--- src/rtl/btb_pkg.sv ---
// rtl/btb_pkg.sv - shared widths, state encoding and record layout for the BTB update path
// Contents: width localparams (TAG_WIDTH derived), PC index/tag slice helpers,
//           update FSM states, queued resolved-branch record.
package btb_pkg;

  localparam int ADDR_WIDTH   = 32;
  localparam int BRANCH_PC    = 10;
  localparam int OFFSET_WIDTH = 4;
  localparam int INDEX_WIDTH  = 3;
  localparam int TAG_WIDTH    = BRANCH_PC - (OFFSET_WIDTH + INDEX_WIDTH);
  localparam int NUM_SETS     = 1 << INDEX_WIDTH;

  typedef enum logic [1:0] {
    ST_IDLE  = 2'd0,
    ST_LOOK  = 2'd1,
    ST_WR    = 2'd2,
    ST_FLUSH = 2'd3
  } state_t;

  typedef struct packed {
    logic [BRANCH_PC-1:0]  pc;
    logic [ADDR_WIDTH-1:0] target;
    logic                  taken;
  } upd_rec_t;

  function automatic logic [INDEX_WIDTH-1:0] pc_index(input logic [BRANCH_PC-1:0] pc);
    return pc[OFFSET_WIDTH+INDEX_WIDTH-1:OFFSET_WIDTH];
  endfunction

  function automatic logic [TAG_WIDTH-1:0] pc_tag(input logic [BRANCH_PC-1:0] pc);
    return pc[BRANCH_PC-1:OFFSET_WIDTH+INDEX_WIDTH];
  endfunction

endpackage

--- src/rtl/btb_upd_fifo.sv ---
// rtl/btb_upd_fifo.sv - 2-entry queue of resolved-branch records
// Ports: clk, rst_n (async, active-low); i_clear drops all entries;
//        i_push/i_rec enqueue; i_pop dequeues; o_head is the oldest entry;
//        o_full/o_empty reflect registered occupancy.
module btb_upd_fifo
  import btb_pkg::*;
(
  input  logic     clk,
  input  logic     rst_n,
  input  logic     i_clear,
  input  logic     i_push,
  input  upd_rec_t i_rec,
  input  logic     i_pop,
  output upd_rec_t o_head,
  output logic     o_full,
  output logic     o_empty
);

  upd_rec_t   r_mem [2];
  logic       r_wptr;
  logic       r_rptr;
  logic [1:0] r_count;

  logic w_push;
  logic w_pop;

  assign o_full  = (r_count == 2'd2);
  assign o_empty = (r_count == 2'd0);
  assign o_head  = r_mem[r_rptr];

  // Guard against overflow/underflow so a misbehaving caller cannot corrupt occupancy.
  assign w_push = i_push && !o_full;
  assign w_pop  = i_pop && !o_empty;

  always_ff @(posedge clk or negedge rst_n) begin
    if (!rst_n) begin
      r_wptr  <= 1'b0;
      r_rptr  <= 1'b0;
      r_count <= 2'd0;
    end else if (i_clear) begin
      r_wptr  <= 1'b0;
      r_rptr  <= 1'b0;
      r_count <= 2'd0;
    end else begin
      if (w_push) r_wptr <= ~r_wptr;
      if (w_pop)  r_rptr <= ~r_rptr;
      r_count <= r_count + {1'b0, w_push} - {1'b0, w_pop};
    end
  end

  // Storage needs no reset: occupancy alone decides what is visible.
  always_ff @(posedge clk) begin
    if (w_push && !i_clear) r_mem[r_wptr] <= i_rec;
  end

endmodule

--- src/rtl/btb_update.sv ---
// rtl/btb_update.sv - BTB write-side controller: queued read-compare-write and full-table flush
// Ports: upd_* record handshake from execute; flush_req/flush_busy invalidate-all;
//        rd_* set read request and returned tag/valid/LRU; wr_* array write port.
module btb_update
  import btb_pkg::*;
(
  input  logic                   clk,
  input  logic                   rst_n,
  input  logic                   upd_valid,
  output logic                   upd_ready,
  input  logic [BRANCH_PC-1:0]   upd_pc,
  input  logic [ADDR_WIDTH-1:0]  upd_target,
  input  logic                   upd_taken,
  input  logic                   flush_req,
  output logic                   flush_busy,
  output logic                   rd_en,
  output logic [INDEX_WIDTH-1:0] rd_index,
  input  logic [1:0]             rd_valid,
  input  logic [TAG_WIDTH-1:0]   rd_tag0,
  input  logic [TAG_WIDTH-1:0]   rd_tag1,
  input  logic                   rd_lru,
  output logic                   wr_en,
  output logic                   wr_both,
  output logic [INDEX_WIDTH-1:0] wr_index,
  output logic                   wr_way,
  output logic                   wr_valid_bit,
  output logic [TAG_WIDTH-1:0]   wr_tag,
  output logic [ADDR_WIDTH-1:0]  wr_target,
  output logic                   wr_lru_val
);

  state_t r_state;
  state_t w_next;

  logic                   r_flush_pend;
  logic [INDEX_WIDTH-1:0] r_flush_idx;

  logic [INDEX_WIDTH-1:0] r_wr_index;
  logic                   r_wr_way;
  logic                   r_wr_valid;
  logic [TAG_WIDTH-1:0]   r_wr_tag;
  logic [ADDR_WIDTH-1:0]  r_wr_target;
  logic                   r_wr_lru;

  upd_rec_t w_rec;
  upd_rec_t w_head;
  logic     w_full;
  logic     w_empty;
  logic     w_push;
  logic     w_pop;
  logic     w_clear;
  logic     w_flush_seen;

  logic                 w_hit0;
  logic                 w_hit1;
  logic                 w_hit_way;
  logic                 w_victim;
  logic                 w_need_wr;
  logic                 w_way;
  logic                 w_vbit;
  logic                 w_lru;
  logic [TAG_WIDTH-1:0] w_tag;

  assign w_rec = '{pc: upd_pc, target: upd_target, taken: upd_taken};

  // A request that has not yet been latched still blocks new records.
  assign w_flush_seen = flush_req || r_flush_pend;
  assign flush_busy   = (r_state == ST_FLUSH);
  assign upd_ready    = !w_full && !flush_busy && !w_flush_seen;
  assign w_push       = upd_valid && upd_ready;

  btb_upd_fifo u_fifo (
    .clk     (clk),
    .rst_n   (rst_n),
    .i_clear (w_clear),
    .i_push  (w_push),
    .i_rec   (w_rec),
    .i_pop   (w_pop),
    .o_head  (w_head),
    .o_full  (w_full),
    .o_empty (w_empty)
  );

  assign rd_index = pc_index(w_head.pc);
  assign w_tag    = pc_tag(w_head.pc);

  // Hit/victim selection on the array data returned during LOOK; way0 wins a double hit.
  always_comb begin
    w_hit0    = rd_valid[0] && (rd_tag0 == w_tag);
    w_hit1    = rd_valid[1] && (rd_tag1 == w_tag);
    w_hit_way = !w_hit0;
    if (!rd_valid[0])      w_victim = 1'b0;
    else if (!rd_valid[1]) w_victim = 1'b1;
    else                   w_victim = rd_lru;

    w_need_wr = 1'b0;
    w_way     = 1'b0;
    w_vbit    = 1'b0;
    w_lru     = 1'b0;
    if (w_head.taken) begin
      w_need_wr = 1'b1;
      w_way     = (w_hit0 || w_hit1) ? w_hit_way : w_victim;
      w_vbit    = 1'b1;
      w_lru     = ~w_way;
    end else if (w_hit0 || w_hit1) begin
      // Invalidated way becomes the next victim.
      w_need_wr = 1'b1;
      w_way     = w_hit_way;
      w_vbit    = 1'b0;
      w_lru     = w_hit_way;
    end
  end

  always_comb begin
    w_next  = r_state;
    rd_en   = 1'b0;
    w_pop   = 1'b0;
    w_clear = 1'b0;
    case (r_state)
      ST_IDLE: begin
        if (w_flush_seen) begin
          w_next  = ST_FLUSH;
          w_clear = 1'b1;
        end else if (!w_empty) begin
          rd_en  = 1'b1;
          w_next = ST_LOOK;
        end
      end
      ST_LOOK: begin
        if (w_need_wr) begin
          w_next = ST_WR;
        end else begin
          w_pop  = 1'b1;
          w_next = ST_IDLE;
        end
      end
      ST_WR: begin
        w_pop  = 1'b1;
        w_next = ST_IDLE;
      end
      ST_FLUSH: begin
        if (r_flush_idx == INDEX_WIDTH'(NUM_SETS - 1)) w_next = ST_IDLE;
      end
      default: w_next = ST_IDLE;
    endcase
  end

  always_ff @(posedge clk or negedge rst_n) begin
    if (!rst_n) begin
      r_state      <= ST_IDLE;
      r_flush_pend <= 1'b0;
      r_flush_idx  <= '0;
    end else begin
      r_state <= w_next;
      // Entering FLUSH consumes the request; requests during FLUSH are absorbed.
      if (r_state == ST_IDLE && w_next == ST_FLUSH) r_flush_pend <= 1'b0;
      else if (flush_req && r_state != ST_FLUSH)    r_flush_pend <= 1'b1;
      if (r_state == ST_FLUSH) r_flush_idx <= r_flush_idx + 1'b1;
      else                     r_flush_idx <= '0;
    end
  end

  always_ff @(posedge clk or negedge rst_n) begin
    if (!rst_n) begin
      r_wr_index  <= '0;
      r_wr_way    <= 1'b0;
      r_wr_valid  <= 1'b0;
      r_wr_tag    <= '0;
      r_wr_target <= '0;
      r_wr_lru    <= 1'b0;
    end else if (r_state == ST_LOOK) begin
      r_wr_index  <= pc_index(w_head.pc);
      r_wr_way    <= w_way;
      r_wr_valid  <= w_vbit;
      r_wr_tag    <= w_tag;
      r_wr_target <= w_head.target;
      r_wr_lru    <= w_lru;
    end
  end

  assign wr_en        = (r_state == ST_WR) || flush_busy;
  assign wr_both      = flush_busy;
  assign wr_index     = flush_busy ? r_flush_idx : r_wr_index;
  assign wr_way       = flush_busy ? 1'b0 : r_wr_way;
  assign wr_valid_bit = flush_busy ? 1'b0 : r_wr_valid;
  assign wr_tag       = flush_busy ? '0 : r_wr_tag;
  assign wr_target    = flush_busy ? '0 : r_wr_target;
  assign wr_lru_val   = flush_busy ? 1'b0 : r_wr_lru;

endmodule

--- config.mk ---
export PLATFORM = asap7
export DESIGN_NAME = btb_update
export DESIGN_NICKNAME = d
export VERILOG_FILES = /design/src/rtl/btb_pkg.sv /design/src/rtl/btb_upd_fifo.sv /design/src/rtl/btb_update.sv
export SDC_FILE = /design/constraint.sdc
export NUM_CORES = 1
export LEC_CHECK = 0
export ABC_AREA = 1
export CORE_AREA = 1.5 1.5 13.9 20.2
export CORNER = TC
export DETAILED_ROUTE_END_ITERATION = 16
export DIE_AREA = 0 0 15.4 21.7
export DONT_BUFFER_PORTS = 1
export GPL_ROUTABILITY_DRIVEN = 0
export PLACE_DENSITY = 0.74
export SYNTH_ARGS = -nofsm -noshare
export SYNTH_HDL_FRONTEND = slang
export SYNTH_HIERARCHICAL = 1
export SYNTH_MINIMUM_KEEP_SIZE = 0
export SYNTH_SLANG_ARGS = --single-unit
--- constraint.sdc ---
# times in ps, capacitances in fF
create_clock -name clk -period 660 [get_ports clk]
set_clock_uncertainty 20 [all_clocks]
set_input_delay 165 -clock clk [delete_from_list [all_inputs] [get_ports clk]]
set_output_delay 165 -clock clk [all_outputs]
set_load 2 [all_outputs]
==> out/results.tsv <==
metric	value	unit
n_antenna_cell	0	
maxCapViolCount	0	
setup_violations	0	
drtPass1Iterations	4	
place.port_buffers	0	
ff2ff_path_depth	9	
cts_inserted_buffers	17	
synthesis.area	107	µm²
via_per_inst	6.45	
outcome	finished, final reports clean	
p_leak	0.0767	µW
rows	68	
max-clock-path-buffers	2	
clkLatencyLatePin	84	ps
final_common_cell	NAND2x1	
yosys_warnings	33	
cts.sinks	129	
vias	6253	
io_pins	105	
drive_gt1_share	12.8	%
wl_per_cell	1.95	µm
dpl.cell_count	937	
cts.htree.levels	4	
slew_headroom	14.5	%
period_minus_slack	532	ps
tightest_slew	274	ps
drt_iter0_markers	134	
grt_usage	7.01	%
period_share	80.5	%
finalNonFillerCells	969	
cts_tree	built	
cp.required	475	ps
die_y	21.7	µm
dp_hpwl	1.27	mm
final_cell_mix	NAND2x1, INVx1, NOR2x1, OAI21x1, NAND3x1	
rsz0062_at_grt	no	
grt_pass1_wl	2.99	mm
avgSynthCellArea	0.133	µm²
arrival	347	ps
p_per_area	11800	nW/µm²
synthCells	803	
worstHoldPathType	input port to asynchronous set/reset pin	
endpoint_kind	output port	
core	227	µm²
timing.fmax	1880	MHz
nets	876	
path_clk_slew	15	ps
whs	36.6	ps
grt-ovfl-total	0	
cp_max_fo	26	
hold_viol	0	
setup-tns-final	0	ps
num-fill-cells	1201	
die_area	334	µm²
remaining_drc_errors	0	
holdBufCountCts	0	
routed_wl	1.89	mm
grt_max_degree	82	
cts_root_buffer	BUFx4	
die_w	15.4	µm
start_kind	register	
slew_violations	0	
syn2layout_area_growth	6.80	%
vdd_ir_drop_max	3610	µV
cts_resized	0	
postCtsSetupBuffers	0	
ant_nets	0	
crit_type	register to output port	
initial_core_util	46.9	%
first_global_vias	5711	
==> worst max-delay path, cell delays in order, from the launching register on <==
cell	delay, ps
DFFASRHQNx1	90
NOR2x2	80
BUFx6f	55
NOR2x1	26
==> sequential cells by signal, indices dropped and copies added, names as in the netlist <==
name,count
r_flush_idx,3
r_flush_pend,1
r_state,2
r_wr_index,3
r_wr_lru,1
r_wr_tag,3
r_wr_target,32
r_wr_valid,1
r_wr_way,1
u_fifo/r_count,2
u_fifo/r_mem,78
u_fifo/r_rptr,1
u_fifo/r_wptr,1
==> report_power, final <==
group,total (µW),internal [µW],switching (µW)
sequential,483,411,71.9
clock,241,140,102
combinational,624,226,398
==> cell type report <==
cell class	count	area, µm²	area share, %
Timing Repair Buffer	10	1.05	0.923
Tie cell	51	2.23	1.96
Multi-Input combinational cell	505	54.6	48.0
Clock buffer	22	4.26	3.74
Tap cell	136	3.97	3.49
Clock inverter	10	0.875	0.769
Inverter	106	4.75	4.18
Sequential cell	129	42.1	37.0
==> path summary, 6_finish.rpt <==
path                                startpoint                   to  slack (ps)
max in group asynchronous                rst_n      r_wr_target[24]         549
hold reg to reg            u_fifo/r_mem[0][20]  u_fifo/r_mem[0][20]          41
min in group clk           u_fifo/r_mem[0][20]  u_fifo/r_mem[0][20]          41
setup reg to reg                    r_state[1]  u_fifo/r_mem[1][22]         149
setup / recovery                    r_state[1]        wr_target[18]         128
hold / removal                           rst_n      r_wr_target[10]          37
==> per-layer routing <==
metal,track usage (%),wire [µm],vias up
M5,2.52,72,0
M1,-,-,2506
M3,14.2,944,255
M2,13.8,671,3436
M7,0,0,-
M6,0,0,0
M4,3.76,198,56
==> through the flow <==
stage	instance area [µm²]	worst slack, ps	util, %	power [µW]
after floorplan	109	244	-	1080
final	114	128	50.1	1350
after global placement	109	164	47.9	1120
after global routing	114	108	50.1	1400
after CTS	114	122	50.1	1360
after detailed placement	109	158	47.9	1120
No activity file was read; power rests on OpenSTA's default activity.
